==> src/rtl/shiftright_pkg.sv <==
// rtl/shiftright_pkg.sv - register map, widths and lane arithmetic for the shiftright core
package shiftright_pkg;

    localparam int SHIFT_W           = 4;
    localparam int MAX_SHIFT_DEFAULT = 15;
    localparam int ITEM_W            = 32;
    localparam int ADDR_W            = 20;

    localparam logic [ADDR_W-1:0] REG_SHIFT     = 20'h00000;
    localparam logic [ADDR_W-1:0] REG_PKT_COUNT = 20'h00004;
    localparam logic [ADDR_W-1:0] REG_ITEM_W    = 20'h00008;

    typedef struct packed {
        logic signed [16:0] sum_i;
        logic signed [16:0] sum_q;
        logic [SHIFT_W-1:0] shift;
        logic               keep;
        logic               last;
    } s1_t;

    // Adding half an LSB of the result before the arithmetic shift gives round-half-up.
    function automatic logic signed [16:0] round_sum(input logic [15:0] x,
                                                     input logic [SHIFT_W-1:0] s);
        logic [16:0] half;
        half = (17'd1 << s) >> 1;
        return $signed({x[15], x}) + $signed(half);
    endfunction

    function automatic logic [15:0] shift_lane(input logic signed [16:0] sum,
                                               input logic [SHIFT_W-1:0] s);
        logic signed [16:0] t;
        t = sum >>> s;
        return t[15:0];
    endfunction

endpackage

==> src/rtl/shiftright_regs.sv <==
// rtl/shiftright_regs.sv - ctrlport responder holding SHIFT and PKT_COUNT
module shiftright_regs
    import shiftright_pkg::*;
#(
    parameter int MAX_SHIFT = MAX_SHIFT_DEFAULT
) (
    input  logic               clk,
    input  logic               rst,
    input  logic               req_wr,
    input  logic               req_rd,
    input  logic [ADDR_W-1:0]  req_addr,
    input  logic [31:0]        req_data,
    output logic               resp_ack,
    output logic [31:0]        resp_data,
    input  logic               pkt_done,
    output logic [SHIFT_W-1:0] shift
);

    logic               ack_q, ack_d;
    logic [31:0]        resp_data_q, resp_data_d;
    logic [SHIFT_W-1:0] shift_q, shift_d;
    logic [31:0]        pkt_count_q, pkt_count_d;

    always_comb begin
        ack_d       = 1'b0;
        resp_data_d = '0;
        shift_d     = shift_q;
        pkt_count_d = pkt_count_q;
        if (pkt_done) begin
            pkt_count_d = pkt_count_q + 32'd1;
        end
        // A write takes priority over a read; its clear overrides the increment above.
        if (req_wr) begin
            ack_d = 1'b1;
            case (req_addr)
                REG_SHIFT: begin
                    shift_d = (req_data > 32'(MAX_SHIFT)) ? SHIFT_W'(MAX_SHIFT)
                                                          : req_data[SHIFT_W-1:0];
                end
                REG_PKT_COUNT: pkt_count_d = '0;
                default: ;
            endcase
        end else if (req_rd) begin
            ack_d = 1'b1;
            case (req_addr)
                REG_SHIFT:     resp_data_d = 32'(shift_q);
                REG_PKT_COUNT: resp_data_d = pkt_count_q;
                REG_ITEM_W:    resp_data_d = 32'(ITEM_W);
                default:       resp_data_d = '0;
            endcase
        end
    end

    always_ff @(posedge clk or posedge rst) begin
        if (rst) begin
            ack_q       <= 1'b0;
            resp_data_q <= '0;
            shift_q     <= '0;
            pkt_count_q <= '0;
        end else begin
            ack_q       <= ack_d;
            resp_data_q <= resp_data_d;
            shift_q     <= shift_d;
            pkt_count_q <= pkt_count_d;
        end
    end

    assign resp_ack  = ack_q;
    assign resp_data = resp_data_q;
    assign shift     = shift_q;

endmodule

==> src/rtl/shiftright_core.sv <==
// rtl/shiftright_core.sv - sc16 rounding right-shift user core with context passthrough
module shiftright_core
    import shiftright_pkg::*;
#(
    parameter int CHDR_W    = 64,
    parameter int MAX_SHIFT = MAX_SHIFT_DEFAULT
) (
    input  logic              ce_clk,
    input  logic              ce_rst,
    input  logic              s_ctrlport_req_wr,
    input  logic              s_ctrlport_req_rd,
    input  logic [19:0]       s_ctrlport_req_addr,
    input  logic [31:0]       s_ctrlport_req_data,
    output logic              s_ctrlport_resp_ack,
    output logic [31:0]       s_ctrlport_resp_data,
    input  logic [31:0]       s_in_payload_tdata,
    input  logic              s_in_payload_tkeep,
    input  logic              s_in_payload_tlast,
    input  logic              s_in_payload_tvalid,
    output logic              s_in_payload_tready,
    input  logic [CHDR_W-1:0] s_in_context_tdata,
    input  logic [3:0]        s_in_context_tuser,
    input  logic              s_in_context_tlast,
    input  logic              s_in_context_tvalid,
    output logic              s_in_context_tready,
    output logic [31:0]       m_out_payload_tdata,
    output logic              m_out_payload_tkeep,
    output logic              m_out_payload_tlast,
    output logic              m_out_payload_tvalid,
    input  logic              m_out_payload_tready,
    output logic [CHDR_W-1:0] m_out_context_tdata,
    output logic [3:0]        m_out_context_tuser,
    output logic              m_out_context_tlast,
    output logic              m_out_context_tvalid,
    input  logic              m_out_context_tready
);

    logic [SHIFT_W-1:0] shift_reg;
    logic [SHIFT_W-1:0] eff_shift;
    logic               pkt_done;
    logic               s2_advance;
    logic               in_fire;
    logic               ctx_ready;

    s1_t                s1_q, s1_d;
    logic               s1_valid_q, s1_valid_d;
    logic [31:0]        s2_data_q, s2_data_d;
    logic               s2_keep_q, s2_keep_d;
    logic               s2_last_q, s2_last_d;
    logic               s2_valid_q, s2_valid_d;
    logic               sop_q, sop_d;
    logic [SHIFT_W-1:0] shift_active_q, shift_active_d;
    logic [CHDR_W-1:0]  ctx_data_q, ctx_data_d;
    logic [3:0]         ctx_user_q, ctx_user_d;
    logic               ctx_last_q, ctx_last_d;
    logic               ctx_valid_q, ctx_valid_d;

    shiftright_regs #(
        .MAX_SHIFT (MAX_SHIFT)
    ) u_regs (
        .clk       (ce_clk),
        .rst       (ce_rst),
        .req_wr    (s_ctrlport_req_wr),
        .req_rd    (s_ctrlport_req_rd),
        .req_addr  (s_ctrlport_req_addr),
        .req_data  (s_ctrlport_req_data),
        .resp_ack  (s_ctrlport_resp_ack),
        .resp_data (s_ctrlport_resp_data),
        .pkt_done  (pkt_done),
        .shift     (shift_reg)
    );

    assign s2_advance          = !s2_valid_q || m_out_payload_tready;
    assign s_in_payload_tready = !s1_valid_q || s2_advance;
    assign in_fire             = s_in_payload_tvalid && s_in_payload_tready;
    // The first beat of a packet uses the live register; later beats reuse the latched value.
    assign eff_shift           = sop_q ? shift_reg : shift_active_q;
    assign ctx_ready           = !ctx_valid_q || m_out_context_tready;
    assign s_in_context_tready = ctx_ready;
    assign pkt_done            = s2_valid_q && m_out_payload_tready && s2_last_q;

    always_comb begin
        s1_d           = s1_q;
        s1_valid_d     = s1_valid_q;
        s2_data_d      = s2_data_q;
        s2_keep_d      = s2_keep_q;
        s2_last_d      = s2_last_q;
        s2_valid_d     = s2_valid_q;
        sop_d          = sop_q;
        shift_active_d = shift_active_q;
        ctx_data_d     = ctx_data_q;
        ctx_user_d     = ctx_user_q;
        ctx_last_d     = ctx_last_q;
        ctx_valid_d    = ctx_valid_q;

        if (s_in_payload_tready) begin
            s1_valid_d = s_in_payload_tvalid;
            if (in_fire) begin
                s1_d.sum_i = round_sum(s_in_payload_tdata[31:16], eff_shift);
                s1_d.sum_q = round_sum(s_in_payload_tdata[15:0], eff_shift);
                s1_d.shift = eff_shift;
                s1_d.keep  = s_in_payload_tkeep;
                s1_d.last  = s_in_payload_tlast;
                sop_d      = s_in_payload_tlast;
                if (sop_q) begin
                    shift_active_d = shift_reg;
                end
            end
        end

        if (s2_advance) begin
            s2_valid_d = s1_valid_q;
            if (s1_valid_q) begin
                s2_data_d = {shift_lane(s1_q.sum_i, s1_q.shift),
                             shift_lane(s1_q.sum_q, s1_q.shift)};
                s2_keep_d = s1_q.keep;
                s2_last_d = s1_q.last;
            end
        end

        if (ctx_ready) begin
            ctx_valid_d = s_in_context_tvalid;
            if (s_in_context_tvalid) begin
                ctx_data_d = s_in_context_tdata;
                ctx_user_d = s_in_context_tuser;
                ctx_last_d = s_in_context_tlast;
            end
        end
    end

    always_ff @(posedge ce_clk or posedge ce_rst) begin
        if (ce_rst) begin
            s1_q           <= '0;
            s1_valid_q     <= 1'b0;
            s2_data_q      <= '0;
            s2_keep_q      <= 1'b0;
            s2_last_q      <= 1'b0;
            s2_valid_q     <= 1'b0;
            sop_q          <= 1'b1;
            shift_active_q <= '0;
            ctx_data_q     <= '0;
            ctx_user_q     <= '0;
            ctx_last_q     <= 1'b0;
            ctx_valid_q    <= 1'b0;
        end else begin
            s1_q           <= s1_d;
            s1_valid_q     <= s1_valid_d;
            s2_data_q      <= s2_data_d;
            s2_keep_q      <= s2_keep_d;
            s2_last_q      <= s2_last_d;
            s2_valid_q     <= s2_valid_d;
            sop_q          <= sop_d;
            shift_active_q <= shift_active_d;
            ctx_data_q     <= ctx_data_d;
            ctx_user_q     <= ctx_user_d;
            ctx_last_q     <= ctx_last_d;
            ctx_valid_q    <= ctx_valid_d;
        end
    end

    assign m_out_payload_tdata  = s2_data_q;
    assign m_out_payload_tkeep  = s2_keep_q;
    assign m_out_payload_tlast  = s2_last_q;
    assign m_out_payload_tvalid = s2_valid_q;
    assign m_out_context_tdata  = ctx_data_q;
    assign m_out_context_tuser  = ctx_user_q;
    assign m_out_context_tlast  = ctx_last_q;
    assign m_out_context_tvalid = ctx_valid_q;

endmodule

==> config.mk <==
export PLATFORM = ihp-sg13g2
export DESIGN_NAME = shiftright_core
export DESIGN_NICKNAME = d
export VERILOG_FILES = /design/src/rtl/shiftright_pkg.sv /design/src/rtl/shiftright_regs.sv /design/src/rtl/shiftright_core.sv
export SDC_FILE = /design/constraint.sdc
export NUM_CORES = 1
export LEC_CHECK = 0
export BUFFER_PORTS_ARGS = -buffer_cell sg13g2_buf_1
export CORE_MARGIN = 22
export CORE_UTILIZATION = 30
export CTS_BUF_LIST = sg13g2_buf_4 sg13g2_buf_8
export DETAILED_ROUTE_END_ITERATION = 8
export GPL_ROUTABILITY_DRIVEN = 0
export SLEW_MARGIN = 30
export SYNTH_ARGS = -nofsm -noshare
export SYNTH_HDL_FRONTEND = slang
export SYNTH_HIERARCHICAL = 1
export SYNTH_SLANG_ARGS = --single-unit
export TNS_END_PERCENT = 10
==> constraint.sdc <==
create_clock -name ce_clk -period 8.28 [get_ports ce_clk]
set_input_delay 0.414 -clock ce_clk [delete_from_list [all_inputs] [get_ports ce_clk]]
set_output_delay 0.414 -clock ce_clk [all_outputs]
set_load 0.01 [all_outputs]
==> impl_metrics.ini, run 1 <==
[worst_setup_path]
reg2reg_from = sop_q$_DFFE_PP1P_
worst_setup_path_endpoint = s1_q[37]$_DFFE_PP0P_
critPathKind = flop to flop
crit_family = compound AO/OA/AOI/OAI gates
crit_buf_inv = 3
cp_num_cells = 12
rr_worst_depth = 12
crit_chain = buf_1 -> buf_1 -> nor2b_1 -> a21o_1 -> buf_1 -> and2_1 -> a22oi_1 -> nand3b_1 -> a221oi_1 -> nor2_1 -> xnor2_1 -> o21ai_1
cpMostUsedCell = buf_1
critical_path_arrival_ns = 2.34
start_kind = flop
slowest_delay_ns = 0.28
critPathCaptureType = flop
worstPathMaxFanout = 8
worstSetupStartpoint = sop_q$_DFFE_PP1P_
reg2reg_setup_slack_ns = 6.11
required_ns = 8.45
slowest_stage = a221oi_1
reg2reg_to = s1_q[37]$_DFFE_PP0P_

[timing]
setup_tns_ns = 0
slew_viol_final = 0
fmax_mhz = 460.2
hold_viol_final = 0
setup_viol = 0
drv_fanout = 0
rsz0062_at_grt = false
finalCritPeriodShare_pct = 26.25
hold_slack_ns = 0.2828
skew_ns = 0.01814
min_period_ns = 2.173
relSlewSlack_pct = 81.28
tightest_slew_ns = 0.4693
setup_slack_ns = 6.107

[min_path]
hold_path.class = primary input to flop

[floorplan]
n_tap_cell = 0
pin_count = 303
initial_utilization_pct = 30.27
die_w_um = 310.5
dieArea_um2 = 96380
rows = 70
die_h_um = 310.5
core_area_um2 = 70360

[power_and_ir_drop]
p_leak_nw = 2991
vdd_drop_max_mv = 1.707
power_density_nw_per_um2 = 105.0
p_total_mw = 2.550

[yosys]
syn_avg_cell_area_um2 = 18.73
synth_fp_nets = 1300
synth.area.top_cells = dfrbpq_1 50%, mux2_1 15%, o21ai_1 4.6%
synth_top_area_share_pct = 49.68
synthDistinctLibCells = 39
synth-seq-cells = 216
synth_largest_area_cell = dfrbpq_1
synth.top_cells.by_count = 216 x dfrbpq_1, 176 x mux2_1, 109 x o21ai_1, 95 x nand2_1, 67 x a21oi_1
synthCells = 1137
ys.warnings.count = 4
ys_seq_area_share_pct = 49.68
syn_area_um2 = 21300
synth_most_common_cell = dfrbpq_1
synth_ff_type = dfrbpq_1

[placed_design]
portBuffers = 302
pre_cts_ws_ns = 6.130
dp_hpwl_mm = 42.06

[finish]
fin_util_pct = 34.50
drive_gt1_share_pct = 4.521
register_area_um2 = 10580
layout.nets = 1666
antennaDiodeCount = 0
multi_input_comb_area_um2 = 9707
largest_register_ffs = 64
nFillCells = 4561
area_growth_syn_to_layout_pct = 13.97

[clock_network]
cts-root-buf = buf_8
cts-resized-gates = 0
clock_latency_ns = 0.29
cts_max_path_buffers = 3
cts_tree = built
cts-htree-levels = 2
post-cts-setup-buffer-count = 0
clk_pin_slew_ns = 0.03
cts_made_buffers = 33
cts_hold_buf = 0
cts.sinks = 216

[job]
cap_violations = 0

[routing]
vias_per_cell = 6.452
first_iter_violations = 491
drcViolationCount = 0
drt_first_pass_iters = 4
avgRoutedWirePerCell_um = 33.79
wirelength_mm = 50.82
drtAntennaViolNets = 0
vias = 9704

[grt]
antenna_found_initial = 0
first_global_vias = 10140
grt_max_degree = 9
grt-ovfl-total = 0
grt_pass1_wl_mm = 76.11
grtUsageTotal_pct = 6.805

[run_status]
outcome = complete, no violations
[logic make-up after synthesis]
| logic type | count (synthesis) | share of synthesized area [%] |
|---|---|---|
| compound gates | 210 | 9.547 |
| xor+xnor | 65 | 4.430 |
| buf+inv | 116 | 4.745 |
| flops | 216 | 49.68 |
| mux | 182 | 16.07 |
| simple gates | 348 | 15.53 |
[routing by layer]
layer   wire length (um)  vias to the layer above  global-route usage (%)  part of all wire, %
Metal2             28250                     4617                   17.52                   56
Metal4              1234                        0                  0.1939                  2.4
Metal3             21340                      175                   10.28                   42
Metal5                 0                        -                       0                    0
Metal1                 -                     4912                       -                    -
[cells in the final DEF (no fill, tap or decap), drive strengths merged, types with 6 or more instances in the layout]
master  instances
buf           446
dfrbpq        216
mux2          176
o21ai         109
nand2          96
a21oi          75
and2           46
xnor2          41
inv            37
nor2           36
nand3          31
xor2           24
nor4           22
nand2b         21
or3            19
nand4          18
a22oi          13
nor2b          12
or2            11
nand3b          9
nor3            9
and3            8
a221oi          7
mux4            6
and4            6
a21o            6
[power by group]
part	internal, mW	switching (mW)	total [mW]
sequential	1.57	0.0580	1.63
combinational	0.165	0.189	0.354
clock	0.296	0.270	0.569
[worst reg2reg max path: cells and delay by family (launching register included)]
family                    cells  stage delay, ns
xor gates and xnor gates      1            0.11
AOI/OAI and AO/OA             4            0.64
and+or+nand+nor               4            0.50
DFF                           1            0.25
buffers and inverters         3            0.55
[cell type report]
cell class	instances	share of cell area [%]
Multi-Input combinational cell	805	39.99
Clock buffer	33	3.207
Timing Repair Buffer	413	12.35
Sequential cell	216	43.59
Clock inverter	3	0.09717
Inverter	34	0.7699
[stage by stage]
step | instance area [um2] | cells
2_1_floorplan | 21300 | 1137
3_5_place_dp | 23470 | 1468
3_3_place_gp | 23470 | 1468
6_report | 24270 | 1504
4_1_cts | 24270 | 1504
5_1_grt | 24270 | 1504
[worst min-delay path by stage]
stage                                        start                                   to  slack, ns  cells after the start
5_1_grt                     s_ctrlport_req_data[1]          u_regs/shift[1]$_DFFE_PP0P_       0.23                      3
6_report                    s_ctrlport_req_data[1]          u_regs/shift[1]$_DFFE_PP0P_       0.28                      3
3_3_place_gp   m_out_payload_tdata[31]$_DFFE_PP0P_  m_out_payload_tdata[31]$_DFFE_PP0P_       0.27                      2
3_5_place_dp    m_out_payload_tdata[8]$_DFFE_PP0P_   m_out_payload_tdata[8]$_DFFE_PP0P_       0.28                      2
2_1_floorplan                 s1_q[23]$_DFFE_PP0P_                 s1_q[23]$_DFFE_PP0P_       0.26                      2
4_1_cts                     s_ctrlport_req_data[1]          u_regs/shift[1]$_DFFE_PP0P_       0.26                      3
No activity file was read; power rests on OpenSTA's default activity.
==> run 2: changes to the inputs <==
- clock period: 8.28 -> 2.1 ns (I/O delays scaled with it)
==> impl_metrics.ini, run 2 (synthesized netlist as in run 1, its figures left out) <==
[routing]
metal2_length_mm = 29.33
drt_first_pass_iters = 4
vias = 9962
dr_wl_metal3_mm = 21.63
avgRoutedWirePerCell_um = 33.20
drcViolationCount = 0
drtAntennaViolNets = 0
first_iter_violations = 481
vias_per_cell = 6.273
wirelength_mm = 52.72
route.metal4.wl_mm = 1.753

[power_and_ir_drop]
p_leak_nw = 2947
p_comb_share_pct = 14.7
p_clk_share_pct = 21.9
swShare_pct = 20.22
intPower_mw = 8.077
pwr-share-seq_pct = 63.4
p_total_mw = 10.13
vdd_drop_max_mv = 10.03
power_density_nw_per_um2 = 397.5
p_switching_mw = 2.048

[timing]
setup_slack_ns = 0.1605
rsz0062_at_grt = true
setup_viol = 0
fmax_mhz = 515.6
drv_fanout = 0
hold_viol_final = 0
finalCritPeriodShare_pct = 92.36
min_period_ns = 1.939
skew_ns = 0.01786
setup_tns_ns = 0
slew_viol_final = 0
tightest_slew_ns = 0.4899
relSlewSlack_pct = 80.46

[clock_network]
cts_made_buffers = 33
clock_latency_ns = 0.28
cts-htree-levels = 2
cts_tree = built
cts-root-buf = buf_8
cts_max_path_buffers = 3
cts.sinks = 216
post-cts-setup-buffer-count = 0
clk_pin_slew_ns = 0.04

[min_path]
hold_path.class = primary input to flop
holdCritStartpoint = s_ctrlport_req_data[1]
whs_endpoint = u_regs/shift[1]$_DFFE_PP0P_
whs_path_depth = 3

[job]
cap_violations = 0

[floorplan]
initial_utilization_pct = 30.27
pin_count = 303
die_h_um = 310.5
die_w_um = 310.5
n_tap_cell = 0
rows = 70
dieArea_um2 = 96380
core_area_um2 = 70360

[worst_setup_path]
critPathKind = flop to flop
reg2reg_to = s1_q[34]$_DFFE_PP0P_
reg2reg_from = sop_q$_DFFE_PP1P_
critPathCaptureType = flop
required_ns = 2.27
worstPathMaxFanout = 8
reg2reg_setup_slack_ns = 0.16
rr_worst_depth = 9
start_kind = flop
critical_path_arrival_ns = 2.11

[finish]
layout.nets = 1748
antennaDiodeCount = 0
layout.cells.most_common = buf_1
final_cell_mix = 422 x buf_1, 216 x dfrbpq_1, 176 x mux2_1
area_growth_syn_to_layout_pct = 19.62
largest_register_ffs = 64
drive_gt1_share_pct = 4.849
fin_area_um2 = 25480

[grt]
grt-ovfl-total = 0
grt_max_degree = 9
grt_pass1_wl_mm = 77.36
first_global_vias = 10280
grtUsagemetal4_pct = 0.1851
top_usage_layer = Metal2
antenna_found_initial = 0
grtUsagemetal3_pct = 10.28
use_metal2_pct = 17.95
grtUsageTotal_pct = 6.897

[placed_design]
place_area_um2 = 23620
dp_hpwl_mm = 42.82
pre_cts_ws_ns = 0.2005
portBuffers = 302

[run_status]
outcome = complete, no violations
-- run 2: cell types whose count changed in the layout (fill, tap and decap cells not counted), sizes merged --
cell,previous run,this run
inv,37,39
buf,446,464
dlygate4sd3,0,64
-- run 2: worst max path at each step --
stage / start / to / slack, ns / depth (start not counted)
floorplan: sop_q$_DFFE_PP1P_ / s1_q[38]$_DFFE_PP0P_ / 0.49 / 12
global placement: sop_q$_DFFE_PP1P_ / s1_q[19]$_DFFE_PP0P_ / 0.29 / 11
detailed placement: sop_q$_DFFE_PP1P_ / s1_q[34]$_DFFE_PP0P_ / 0.20 / 9
CTS: sop_q$_DFFE_PP1P_ / s1_q[34]$_DFFE_PP0P_ / 0.19 / 9
global route: sop_q$_DFFE_PP1P_ / s1_q[34]$_DFFE_PP0P_ / -0.02 / 10
finish: sop_q$_DFFE_PP1P_ / s1_q[34]$_DFFE_PP0P_ / 0.16 / 9
-- run 2: repair_timing --
item	in CTS	in global routing
gates resized for setup	0	1
setup endpoints to repair	0	4
endpoints found under the hold margin	50	15
hold buffers	49	15
-- run 2: per-stage QoR --
step / utilization [%] / std cells / hold slack, ns
after floorplan: - / 1137 / 0.1772
after global placement: 33.57 / 1486 / 0.2722
after detailed placement: 33.57 / 1486 / 0.2748
after CTS: 35.86 / 1573 / 0.0006904
after global routing: 36.21 / 1588 / -0.003365
final: 36.21 / 1588 / 0.01950
-- run 2: area by class of cell --
cell class              instances  area (um2)
flip-flops and latches        216       10580
multi-input cells             805        9707
inverters                      34       188.7
clock inverters                 5       32.66
clock buffers                  33       778.4
fillers                      4442       44880
repair buffers                495        4189
-- run 2: routing by layer --
metal | share of wire (%) | vias up
Metal1 | - | 5069
Metal2 | 56 | 4666
Metal3 | 41 | 225
Metal4 | 3.3 | 2
Metal5 | 0.011 | -
-- run 2: critical path, cell delays in order, from the launching register on --
cell and delay (ns):
dfrbpq_1 0.23, buf_1 0.18, o21ai_1 0.35, nand2_1 0.20, a221oi_1 0.19, nand3b_1 0.14
nor2b_2 0.16, a22oi_1 0.13, mux2_1 0.15, or2_1 0.11
-- run 2: power by group through the flow --
stage               logic [mW]  registers (mW)  clock network, mW
floorplan                0.793            6.49                  0
global placement          1.40            6.47                  0
detailed placement        1.43            6.48                  0
CTS                       1.49            6.43               2.26
global route              1.64            6.48               2.41
finish                    1.49            6.42               2.22
==> run 3: changes to the inputs <==
- CORE_UTILIZATION: 30 -> 45
- HOLD_SLACK_MARGIN: unset -> 0.03
- PLACE_DENSITY: unset -> 0.69
==> impl_metrics.ini, run 3 (synthesized netlist as in run 1, its figures left out) <==
[worst_setup_path]
critical_path_arrival_ns = 2.14
reg2reg_from = sop_q$_DFFE_PP1P_
worst_setup_path_endpoint = s1_q[34]$_DFFE_PP0P_
start_kind = flop
critPathCaptureType = flop
worstPathMaxFanout = 8
critPathKind = flop to flop
worstSetupStartpoint = sop_q$_DFFE_PP1P_
required_ns = 2.26
reg2reg_to = s1_q[34]$_DFFE_PP0P_
reg2reg_setup_slack_ns = 0.13
rr_worst_depth = 11

[finish]
drive_gt1_share_pct = 4.432
area_growth_syn_to_layout_pct = 20.73
nFillCells = 2483
antennaDiodeCount = 0
largest_register_ffs = 64
layout.nets = 1764
final_cell_mix = 429 x buf_1, 216 x dfrbpq_1, 176 x mux2_1
layout.cells.most_common = buf_1

[routing]
dr_wl_metal3_mm = 22.11
avgRoutedWirePerCell_um = 30.97
drt_first_pass_iters = 4
metal2_length_mm = 25.92
drtAntennaViolNets = 0
drcViolationCount = 0
first_iter_violations = 446
vias_per_cell = 6.218
vias = 9962
route.metal4.wl_mm = 1.589
wirelength_mm = 49.62

[floorplan]
core_area_um2 = 46850
n_tap_cell = 0
pin_count = 303
dieArea_um2 = 68410
die_w_um = 261.6
initial_utilization_pct = 45.46
rows = 57
die_h_um = 261.6

[timing]
fmax_mhz = 507.0
skew_ns = 0.01661
finalCritPeriodShare_pct = 93.92
slew_viol_final = 0
setup_viol = 0
rsz0062_at_grt = false
setup_tns_ns = 0
drv_fanout = 0
min_period_ns = 1.972
tightest_slew_ns = 0.4235
hold_viol_final = 0
relSlewSlack_pct = 83.11
hold_slack_ns = 0.03467

[power_and_ir_drop]
vdd_drop_max_mv = 8.872
p_switching_mw = 2.008
p_comb_share_pct = 14.8
p_leak_nw = 1493
intPower_mw = 8.094
swShare_pct = 19.87
p_clk_share_pct = 21.7
power_density_nw_per_um2 = 392.9
pwr-share-seq_pct = 63.5

[clock_network]
post-cts-setup-buffer-count = 0
cts.sinks = 216
cts_made_buffers = 33
cts-root-buf = buf_8
cts_max_path_buffers = 3
cts-resized-gates = 0
clk_pin_slew_ns = 0.03
cts_hold_buf = 78
cts-htree-levels = 2
cts_tree = built
clock_latency_ns = 0.28

[grt]
grtUsageTotal_pct = 9.277
first_global_vias = 10210
grt_max_degree = 9
grt-ovfl-total = 0
grt_pass1_wl_mm = 73.89
antenna_found_initial = 0

[placed_design]
portBuffers = 302
dp_hpwl_mm = 38.83

[min_path]
holdCritStartpoint = s_in_payload_tlast
hold_path.class = primary input to flop
whs_path_depth = 2

[run_status]
outcome = complete, no violations

[job]
cap_violations = 0
==> run 3: cell types whose count changed in the layout (fill, tap and decap cells not counted), sizes merged <==
cell and change:
buf +1, dlygate4sd3 +15, inv -2
==> run 3: through the flow <==
| stage | cell area, um2 | util (%) | instances | setup WS, ns | power, mW |
|---|---|---|---|---|---|
| after CTS | 25700 | 54.85 | 1601 | 0.1515 | 10.15 |
| after global placement | 23620 | 50.41 | 1487 | 0.2105 | 7.843 |
| after floorplan | 21300 | - | 1137 | 0.4930 | 7.286 |
| after global routing | 25720 | 54.89 | 1602 | 0.0008948 | 10.48 |
| final | 25720 | 54.89 | 1602 | 0.1277 | 10.10 |
| after detailed placement | 23620 | 50.41 | 1487 | 0.1577 | 7.880 |
==> run 3: worst min path at each step <==
| stage | end | slack, ns |
|---|---|---|
| finish | sop_q$_DFFE_PP1P_ | 0.03 |
| CTS | m_out_context_tdata[54]$_DFFE_PP0P_ | 0.03 |
| detailed placement | u_regs/shift[2]$_DFFE_PP0P_ | 0.27 |
| global route | sop_q$_DFFE_PP1P_ | 0.04 |
| global placement | u_regs/shift[3]$_DFFE_PP0P_ | 0.26 |
| floorplan | sop_q$_DFFE_PP1P_ | 0.18 |
==> run 3: layer usage <==
| metal | vias up | global-route usage [%] | share of wire [%] |
|---|---|---|---|
| Metal3 | 204 | 14.66 | 45 |
| Metal4 | 0 | 0.2794 | 3.2 |
| Metal5 | - | 0 | 0 |
| Metal1 | 5106 | - | - |
| Metal2 | 4652 | 23.09 | 52 |
==> run 3: worst max-delay path, cell delays in order (launching register included) <==
cell and delay (ns):
dfrbpq_1 0.24, buf_1 0.18, buf_1 0.16, nand3b_1 0.10, o21ai_1 0.13, nand2_1 0.17, a221oi_1 0.20, nand3b_1 0.15
nor2b_2 0.16, a22oi_1 0.13, mux2_1 0.15, or2_1 0.10
==> run 3: area by class of cell <==
type	instances	area, um2	share of cell area [%]
Clock inverter	3	29.03	0.1129
Sequential cell	216	10580	41.15
Multi-Input combinational cell	805	9707	37.75
Timing Repair Buffer	511	4431	17.23
Clock buffer	33	778.4	3.027
Inverter	34	188.7	0.7338
==> run 3: power groups by stage <==
stage | sequential [mW] | combinational [mW] | clock [mW]
after floorplan | 6.49 | 0.793 | 0
after detailed placement | 6.47 | 1.41 | 0
after CTS | 6.42 | 1.50 | 2.23
final | 6.42 | 1.50 | 2.19
after global placement | 6.46 | 1.39 | 0
after global routing | 6.47 | 1.64 | 2.36
